<file path="src/rtl/bin_to_bcd_seq.sv">
// ---------------------------------------------------------------------------
// bin_to_bcd_seq
//
// Sequential binary-to-BCD converter that feeds the display digit
// multiplexer. It uses the shift-add-3 (double-dabble) method and
// processes one input bit per clock.
//
// Outputs are registered and change only when a conversion completes.
// This lets the scan logic always see a coherent 4-digit value.
//
// Ports
//   clk     : system clock, all logic on the rising edge
//   reset   : synchronous, active-high reset; dominant over everything
//   start   : conversion request; accepted only while idle
//   bin_in  : unsigned binary value, sampled on the accepted start cycle
//   busy    : high while the shift phase is running
//   done    : one-cycle pulse when new digits become valid
//   ovf     : last accepted value exceeded MAX_VAL (clamped to MAX_VAL)
//   dig_U   : BCD units digit
//   dig_D   : BCD tens digit
//   dig_C   : BCD hundreds digit
//   dig_M   : BCD thousands digit
// ---------------------------------------------------------------------------
module bin_to_bcd_seq #(
    parameter int IN_W    = 14,
    parameter int MAX_VAL = 9999
) (
    input  logic            clk,
    input  logic            reset,
    input  logic            start,
    input  logic [IN_W-1:0] bin_in,
    output logic            busy,
    output logic            done,
    output logic            ovf,
    output logic [3:0]      dig_U,
    output logic [3:0]      dig_D,
    output logic [3:0]      dig_C,
    output logic [3:0]      dig_M
);

    localparam int          CNT_W  = $clog2(IN_W + 1);
    localparam int          WORK_W = 16 + IN_W;
    localparam logic [31:0] MAX_U  = 32'(MAX_VAL);

    typedef enum logic [1:0] {
        IDLE,
        SHIFT,
        FINISH
    } state_t;

    state_t            state;
    state_t            state_next;
    logic [WORK_W-1:0] work;        // {BCD[15:0], binary[IN_W-1:0]}
    logic [CNT_W-1:0]  cnt;
    logic              ovf_pending;
    logic              sat;

    // Add-3 correction applied to one BCD nibble before each shift.
    function automatic logic [3:0] adj_nibble(input logic [3:0] n);
        return (n >= 4'd5) ? (n + 4'd3) : n;
    endfunction

    // One double-dabble step: correct all four BCD nibbles, then shift left.
    function automatic logic [WORK_W-1:0] dabble_step(input logic [WORK_W-1:0] w);
        logic [WORK_W-1:0] r;
        r = w;
        for (int i = 0; i < 4; i++) begin
            r[IN_W + 4*i +: 4] = adj_nibble(w[IN_W + 4*i +: 4]);
        end
        return {r[WORK_W-2:0], 1'b0};
    endfunction

    // For IN_W < 14 the input cannot exceed 9999, so this is constant false.
    assign sat  = ({{(32-IN_W){1'b0}}, bin_in} > MAX_U);
    assign busy = (state == SHIFT);

    always_ff @(posedge clk) begin
        if (reset) begin
            state <= IDLE;
        end else begin
            state <= state_next;
        end
    end

    always_comb begin
        state_next = state;
        case (state)
            IDLE: begin
                if (start) begin
                    state_next = SHIFT;
                end
            end
            SHIFT: begin
                // The counter still holds 1 during the final shift.
                if (cnt == CNT_W'(1)) begin
                    state_next = FINISH;
                end
            end
            FINISH: begin
                state_next = IDLE;
            end
            default: begin
                state_next = IDLE;
            end
        endcase
    end

    always_ff @(posedge clk) begin
        if (reset) begin
            work        <= '0;
            cnt         <= '0;
            ovf_pending <= 1'b0;
            ovf         <= 1'b0;
            done        <= 1'b0;
            dig_U       <= 4'd0;
            dig_D       <= 4'd0;
            dig_C       <= 4'd0;
            dig_M       <= 4'd0;
        end else begin
            done <= 1'b0;
            case (state)
                IDLE: begin
                    if (start) begin
                        work        <= {16'd0, (sat ? MAX_U[IN_W-1:0] : bin_in)};
                        ovf_pending <= sat;
                        cnt         <= CNT_W'(IN_W);
                    end
                end
                SHIFT: begin
                    work <= dabble_step(work);
                    cnt  <= cnt - CNT_W'(1);
                end
                FINISH: begin
                    dig_U <= work[IN_W      +: 4];
                    dig_D <= work[IN_W + 4  +: 4];
                    dig_C <= work[IN_W + 8  +: 4];
                    dig_M <= work[IN_W + 12 +: 4];
                    ovf   <= ovf_pending;
                    done  <= 1'b1;
                end
                default: begin
                end
            endcase
        end
    end

endmodule

</file>
<file path="config.mk">
export PLATFORM = ihp-sg13g2
export DESIGN_NAME = bin_to_bcd_seq
export DESIGN_NICKNAME = d
export VERILOG_FILES = /design/src/rtl/bin_to_bcd_seq.sv
export SDC_FILE = /design/constraint.sdc
export NUM_CORES = 1
export LEC_CHECK = 0
export ABC_AREA = 1
export BUFFER_PORTS_ARGS = -buffer_cell sg13g2_buf_2
export CAP_MARGIN = 20
export CORE_MARGIN = 22
export CORE_UTILIZATION = 56
export CTS_CLUSTER_SIZE = 4
export DETAILED_ROUTE_END_ITERATION = 12
export GPL_ROUTABILITY_DRIVEN = 0
export PLACE_DENSITY = 0.81
export SYNTH_ARGS = -nofsm -noshare
export SYNTH_HDL_FRONTEND = slang
export SYNTH_SLANG_ARGS = --single-unit
</file>
<file path="constraint.sdc">
create_clock -name clk -period 1.9 [get_ports clk]
set_input_delay 0.095 -clock clk [delete_from_list [all_inputs] [get_ports clk]]
set_output_delay 0.095 -clock clk [all_outputs]
set_load 0.03 [all_outputs]
</file>
* After elaboration in Yosys (flattened, before gate mapping)
Cells that the tools add are included.
Cells by class: add/subtract/negate cells 5, $lt $le $gt $ge 5, eq/ne operators 5, mux-type cells 13, reductions and logical operators 5
Operators by type and width (count):
- one-hot mux 30 bit (2 select lines) | 1
- 2-to-1 mux 30 bit | 1
- >= comparator 4 x 3 -> 1 bit, second input constant | 4
- 2-to-1 mux 4 bit | 4
- greater-than comparator 14 bit, second input constant | 1
- 2-to-1 mux 14 bit | 1
- adder 4 x 2 -> 4 bit, second input constant | 3
- one-hot mux 4 bit (2 select lines) | 1
- AND reduction 2 bit | 3
- equality test 4 x 1 -> 1 bit, second input constant | 1
- 2-to-1 mux 2 bit | 2
- one-hot mux 2 bit (2 select lines) | 1
- subtractor 4 x 1 -> 4 bit, second input constant | 1
- adder 3 x 2 -> 3 bit, second input constant | 1
- 2-to-1 mux 3 bit | 1
- equality test 2 x 1 -> 1 bit, second input constant | 1
- equality test 2 bit, second input constant | 1
- zero test 2 bit | 1
- != test 2 x 1 -> 1 bit, second input constant | 1
- != test 2 bit, second input constant | 1
- nonzero test 2 bit | 1
- 2-to-1 mux 1 bit | 1
Word-level totals: flip-flop bits (word level) 55, bits of input ports 17, word-level logic and storage cells 43

* Longest topological paths before layout
Gate-level depths: netlist of run 1.
depth in word-level cells 4, gate-level depth with buffers 9, depth with buffers taken out 9

* Least setup slack after synthesis of run 1
Ideal clock, no wire load.
path type register to register, from register state[0], to register work[26], library setup time 128 ps, arrival time 742 ps, setup slack 1030 ps, cell stages (with the launch flop) 8, buffers on the path 1, path through dfrbpq_1 > inv_2 > nor2_2 > inv_2 > nor2_2 > buf_8 > nand3_1 > o21ai_1
On the way: cells in the longest elaborated chain, start to end 3, elaborated cells on any way between the ends 6, those cells by class eq/ne: 2; mux: 1; reduce/logical: 3
RTL lines:
- start: declaration | RTL line 51 | state_t state;
- start signal: assignment | RTL line 81 | state <= state_next;
- equality test 2 x 1 -> 1 bit or zero test 2 bit (tied branches) | RTL line 121 | case (state)
- nonzero test 2 bit (no source line) or != test 2 bit (tied branches)
- AND reduction 2 bit (no source line)
- end signal: assignment | RTL line 124 | work <= {16'd0, (sat ? MAX_U[IN_W-1:0] : bin_in)};
- end signal: assignment | RTL line 130 | work <= dabble_step(work);
- end: declaration | RTL line 53 | logic [WORK_W-1:0] work;
Parallel ways exist; a longest one is shown, timed or not. A chain may end at the register's enable or synchronous reset.

* Worst setup path after layout of run 1
from register state[0], to register work[13]
Same word-level chain as after synthesis.

==> impl_metrics.tcl, run 1 <==
set metrics [dict create \
    status "finished, final reports clean" \
    fp-row-count 24 \
    io_buffers 35 \
    path_cells "inv_2, nor2_2, buf_1, buf_1, nor2_1, nor3_1, a21o_1" \
    die_area_um2 18800 \
    final_cell_area_um2 5730 \
    fin_ws_ps 718 \
    cpMostUsedCell "buf_1" \
    insertion_delay_ps 230 \
    drv_fanout 0 \
    crit_fanout 7 \
    clockRootBuffer "buf_4" \
    worstPathRequired_ps 2010 \
    crit_type "reg2reg" \
    antenna_found_initial 0 \
    clk_pin_slew_ps 50 \
    post-cts-setup-buffers 0 \
    diodes 0 \
    rr_worst_depth 7 \
    via_per_inst 5.17 \
    cts.path.max_buffers 2 \
    drt-initial-drc-count 107 \
    skew_ps 4.83 \
    crit_buf_inv 3 \
    power.density_nw_per_um2 395 \
    min_from "reset" \
    core_um2 8450 \
    slew_viol_final 0 \
    cp-start-kind "flip-flop" \
    maxCapViolations 0 \
    use_metal3_pct 9.12 \
    min_path_type "in2reg" \
    crit_start "state[0]$_SDFFE_PP0P_" \
    hold_viol 0 \
    grt_pass1_vias 2353 \
    ys_ff_latch 55 \
    nets 442 \
    setup_viol 0 \
    r2r_slack_ps 720 \
    synth_warnings 1 \
    ioPinCount 36 \
    grt_max_degree 9 \
    ir_drop_mv 12.1 \
    pre_cts_slack_ps 721 \
    nWellTaps 0 \
    grt-ovfl-total 0 \
    firstDrtPassIters 4 \
    start_util_pct 57.6 \
    die_x_um 137 \
    die_h_um 137 \
    cp_num_cells 7 \
    totalNegativeSetupSlack_ps 0 \
    crit_path_end_kind "flip-flop" \
    syn_area_per_cell_um2 15.3 \
    drive_above_1_share_pct 12.5 \
    cts-htree-levels 3 \
    max_slew.worst_pin.slew_ps 302 \
    synth_area_um2 4870 \
    grt_setup_unrepaired "no" \
    via_count 2192 \
    placed_area_um2 5590 \
    grtUsagemetal2_pct 16.8 \
    hold_slack_ps 62.9 \
    yosysSeqAreaShare_pct 55.4 \
    grtUsagemetal4_pct 0 \
    grt_pass1_wl_um 13700 \
    netlist-cell-type-count 22 \
    area_delta_synth_final_pct 17.7 \
    cts.sinks 55 \
    cp.arrival_ps 1290 \
    max_stage_delay_ps 200 \
    path_delay_family "buffers and inverters" \
    top_usage_layer "Metal2" \
    grt.total_usage_pct 6.23 \
    drc 0 \
    finalCriticalPeriod_ps 1180 \
    cts_resized 0 \
    wl_per_cell_um 19.3 \
    cts_tree "built" \
    cp-endpoint "work[13]$_SDFFE_PP0P_" \
    fin_crit_sh_pct 62.2 \
    dp_hpwl_um 6470 \
    cts_hold_buf 0 \
    ant_nets 0 \
    numCtsBuffers 9 \
    slew_headroom_pct 87.9 \
    r2r_end "work[13]$_SDFFE_PP0P_" \
    r2r-start "state[0]$_SDFFE_PP0P_" \
    fmax_mhz 846 \
    p_leak_uw 0.188 \
    slowest_stage "dfrbpq_1" \
    wl_um 8180 \
    synthCells 319 \
]
-- where the power goes --
group | total (µW) | switching [µW] | internal [µW]
registers | 1660 | 23.3 | 1640
clock network | 409 | 232 | 176
logic | 190 | 127 | 63.3
total | 2260 | 383 | 1880
-- metal layers --
layer	up-vias	wire length (µm)
Metal4	0	110
Metal5	-	0
Metal1	1233	-
Metal3	24	3290
Metal2	935	4780
-- worst min path at each step --
stage	endpoint	cells after the start
2_1_floorplan	work[11]$_SDFFE_PP0P_	2
3_3_place_gp	ovf$_SDFFE_PP0P_	2
3_5_place_dp	work[1]$_SDFFE_PP0P_	2
4_1_cts	cnt[1]$_SDFFE_PP0P_	2
5_1_grt	cnt[1]$_SDFFE_PP0P_	2
6_report	cnt[1]$_SDFFE_PP0P_	2
-- sequential cells by signal, indices dropped and copies added, names as in the netlist --
| name | cells |
|---|---|
| work | 30 |
| cnt | 4 |
| dig_C | 4 |
| dig_D | 4 |
| dig_M | 4 |
| dig_U | 4 |
| state | 2 |
| done | 1 |
| ovf | 1 |
| ovf_pending | 1 |
-- cells in the final DEF (no fill, tap or decap) --
master / instances
nand2_1: 81
dfrbpq_1: 55
tiehi: 55
a21oi_1: 43
o21ai_1: 39
buf_2: 35
inv_1: 32
buf_1: 18
nor2_1: 15
nand3_1: 11
buf_4: 9
xnor2_1: 5
nor2b_1: 5
nor2_2: 4
nor3_1: 4
inv_2: 3
nand3b_1: 3
a21o_1: 2
a22oi_1: 2
a21oi_2: 1
nand2_2: 1
nand2b_1: 1
-- per-stage QoR --
stage	std cells	total power [µW]	utilization (%)
after floorplan	373	1820	-
after global placement	414	1860	66.2
after detailed placement	414	1870	66.2
after CTS	424	2270	67.8
after global routing	424	2340	67.8
final	424	2260	67.8
-- cell type report --
class,count,area [µm²]
clock buffer,9,131
clock inverter,1,5.44
fill,457,2720
inverter,34,191
multi-input combinational,217,1860
sequential,55,2690
tie,55,399
timing repair buffer,53,448
-- synthesized netlist by cell type --
cell type / instances / share of area (%)
buf_8: 1 / 0.48
nand3_1: 11 / 2.1
a21oi_2: 1 / 0.30
nand2_1: 81 / 12
o21ai_1: 39 / 7.3
nand3b_1: 3 / 0.78
buf_2: 7 / 1.3
nor2_1: 15 / 2.2
a21oi_1: 43 / 8.0
dfrbpq_1: 55 / 55
a21o_1: 2 / 0.52
buf_1: 4 / 0.60
nor3_1: 4 / 0.75
nor2_2: 4 / 0.89
nand2b_1: 1 / 0.19
a22oi_1: 2 / 0.45
inv_1: 31 / 3.5
tiehi: 1 / 0.15
xnor2_1: 5 / 1.5
nand2_2: 1 / 0.22
inv_2: 3 / 0.45
nor2b_1: 5 / 0.93
-- kinds of logic after synthesis --
family | share of synthesized area, %
buffers and inverters | 6.30
DFF | 55.4
AOI/OAI and AO/OA | 16.6
xor gates and xnor gates | 1.49
and+or+nand+nor | 20.1
other | 0.149
No activity file was read; power rests on OpenSTA's default activity.
==> inputs of run 2 (changes only) <==
- CORE_UTILIZATION: 56 -> 52
- PLACE_DENSITY: 0.81 -> 0.79
- clock period: 1.9 -> 1 ns (I/O delays scaled with it)
==> impl_metrics.tcl, run 2 (synthesis results as in run 1) <==
set metrics [dict create \
    status "finished, final reports clean" \
    drive_above_1_share_pct 14.8 \
    cp.arrival_ps 1050 \
    via_count 2261 \
    slew_viol_final 0 \
    worstPathRequired_ps 1100 \
    crit_fanout 8 \
    hold_viol 0 \
    io_buffers 35 \
    drv_fanout 0 \
    ir_drop_mv 6.09 \
    use_metal3_pct 8.52 \
    core_um2 9120 \
    die_area_um2 19800 \
    crit_type "reg2reg" \
    crit_path_end_kind "flip-flop" \
    r2r-start "state[1]$_SDFFE_PP0P_" \
    wl_um 8260 \
    min_from "reset" \
    grtUsagemetal4_pct 0 \
    max_stage_delay_ps 210 \
    slew_headroom_pct 92.2 \
    fp-row-count 25 \
    hold_end "cnt[3]$_SDFFE_PP0P_" \
    diodes 0 \
    skew_ps 4.14 \
    insertion_delay_ps 220 \
    clockRootBuffer "buf_4" \
    rr_worst_depth 6 \
    clk_pin_slew_ps 50 \
    largest_reg_flops 30 \
    grt-ovfl-total 0 \
    cts-htree-levels 3 \
    start_util_pct 53.4 \
    finalCriticalPeriod_ps 951 \
    fmax_mhz 1050 \
    ant_nets 0 \
    grt.total_usage_pct 5.86 \
    drc 0 \
    die_h_um 141 \
    totalNegativeSetupSlack_ps 0 \
    maxCapViolations 0 \
    cts.sinks 55 \
    p_leak_uw 0.226 \
    wl_metal3_um 3230 \
    path_cells "inv_1, nor2_2, buf_8, buf_1, o21ai_1, a21oi_1" \
    r2r_slack_ps 50 \
    nets 457 \
    wl_metal2_um 4830 \
    grt_max_degree 9 \
    path_delay_family "buffers and inverters" \
    cts.path.max_buffers 2 \
    ioPinCount 36 \
    final_common_cell "nand2_1" \
    min_path_type "in2reg" \
    setup_viol 0 \
    nFillCells 474 \
    cts_tree "built" \
    grtUsagemetal2_pct 15.9 \
    fin_crit_sh_pct 95.1 \
    largest-register "work" \
    top_usage_layer "Metal2" \
    antenna_found_initial 0 \
    final_util_pct 64.6 \
    final_cell_mix "nand2_1 (80), tiehi (55), dfrbpq_1 (53), a21oi_1 (43), buf_2 (41)" \
    firstDrtPassIters 4 \
    area_delta_synth_final_pct 21.1 \
    grt_pass1_vias 2259 \
    cp-start-kind "flip-flop" \
    slowest_stage "dfrbpq_2" \
    hold_slack_ps 25.6 \
    power.density_nw_per_um2 731 \
    wl_metal4_um 205 \
    drt-initial-drc-count 125 \
    total_power_uw 4310 \
    max_slew.worst_pin.slew_ps 196 \
    min_path_cells 2 \
    final_cell_area_um2 5890 \
    r2r_end "dig_M[2]$_SDFFE_PP0P_" \
    crit_buf_inv 3 \
    wl_per_cell_um 18.8 \
    numCtsBuffers 9 \
    dp_hpwl_um 6600 \
    grt_pass1_wl_um 13100 \
    nWellTaps 0 \
    via_per_inst 5.15 \
    placed_area_um2 5730 \
    cp_num_cells 6 \
    die_x_um 141 \
]
[run 2: cell types whose count changed in the layout (fill, tap and decap cells not counted), sizes merged]
cell	delta
buf	+15
[run 2: worst max path at each step]
stage,start,to,slack [ps]
final,state[1]$_SDFFE_PP0P_,dig_M[2]$_SDFFE_PP0P_,50
after detailed placement,state[1]$_SDFFE_PP0P_,dig_M[0]$_SDFFE_PP0P_,-70
after floorplan,state[0]$_SDFFE_PP0P_,work[26]$_SDFFE_PP0P_,130
after global routing,state[1]$_SDFFE_PP0P_,dig_M[2]$_SDFFE_PP0P_,-20
after CTS,state[1]$_SDFFE_PP0P_,dig_D[1]$_SDFFE_PP0P_,8
after global placement,state[0]$_SDFFE_PP0P_,cnt[3]$_SDFFE_PP0P_,60
[run 2: repair_timing]
item,4_1_cts,5_1_grt
setup endpoints to repair,6,25
resized for setup,1,6
setup buffers,1,0
pin swaps,1,0
hold buffers,0,0
hold endpoints to repair,0,0
[run 2: metal layers]
metal / vias to the layer above / share of wire (%)
Metal4: 0 / 2.5
Metal2: 948 / 58
Metal3: 46 / 39
Metal1: 1267 / -
Metal5: - / 0
[run 2: report_power, final]
part / internal (µW) / switching (µW)
Clock: 335 / 439
Combinational: 133 / 240
Sequential: 3110 / 46.7
Total: 3580 / 726
[run 2: cell type report]
type / count / area (µm²) / share of cell area [%]
Sequential cell: 55 / 2700 / 45.8
Multi-Input combinational cell: 217 / 1860 / 31.6
Timing Repair Buffer: 68 / 608 / 10.3
Tie cell: 55 / 399 / 6.77
Clock inverter: 1 / 5.44 / 0.0924
Clock buffer: 9 / 131 / 2.22
Inverter: 34 / 191 / 3.23
[run 2: worst register-to-register path: cells and delay by family, from the launching register on]
family                 cells  stage delay (ps)
AO/OA/AOI/OAI              2              180
flip-flops                 1              210
buffers and inverters      3              330
AND/OR/NAND/NOR            1              100
[run 2: stage by stage]
step	cells	setup slack [ps]
5_1_grt	439	-22.3
3_5_place_dp	428	-65.6
3_3_place_gp	427	60.2
6_report	439	49.0
2_1_floorplan	373	130
4_1_cts	439	7.66
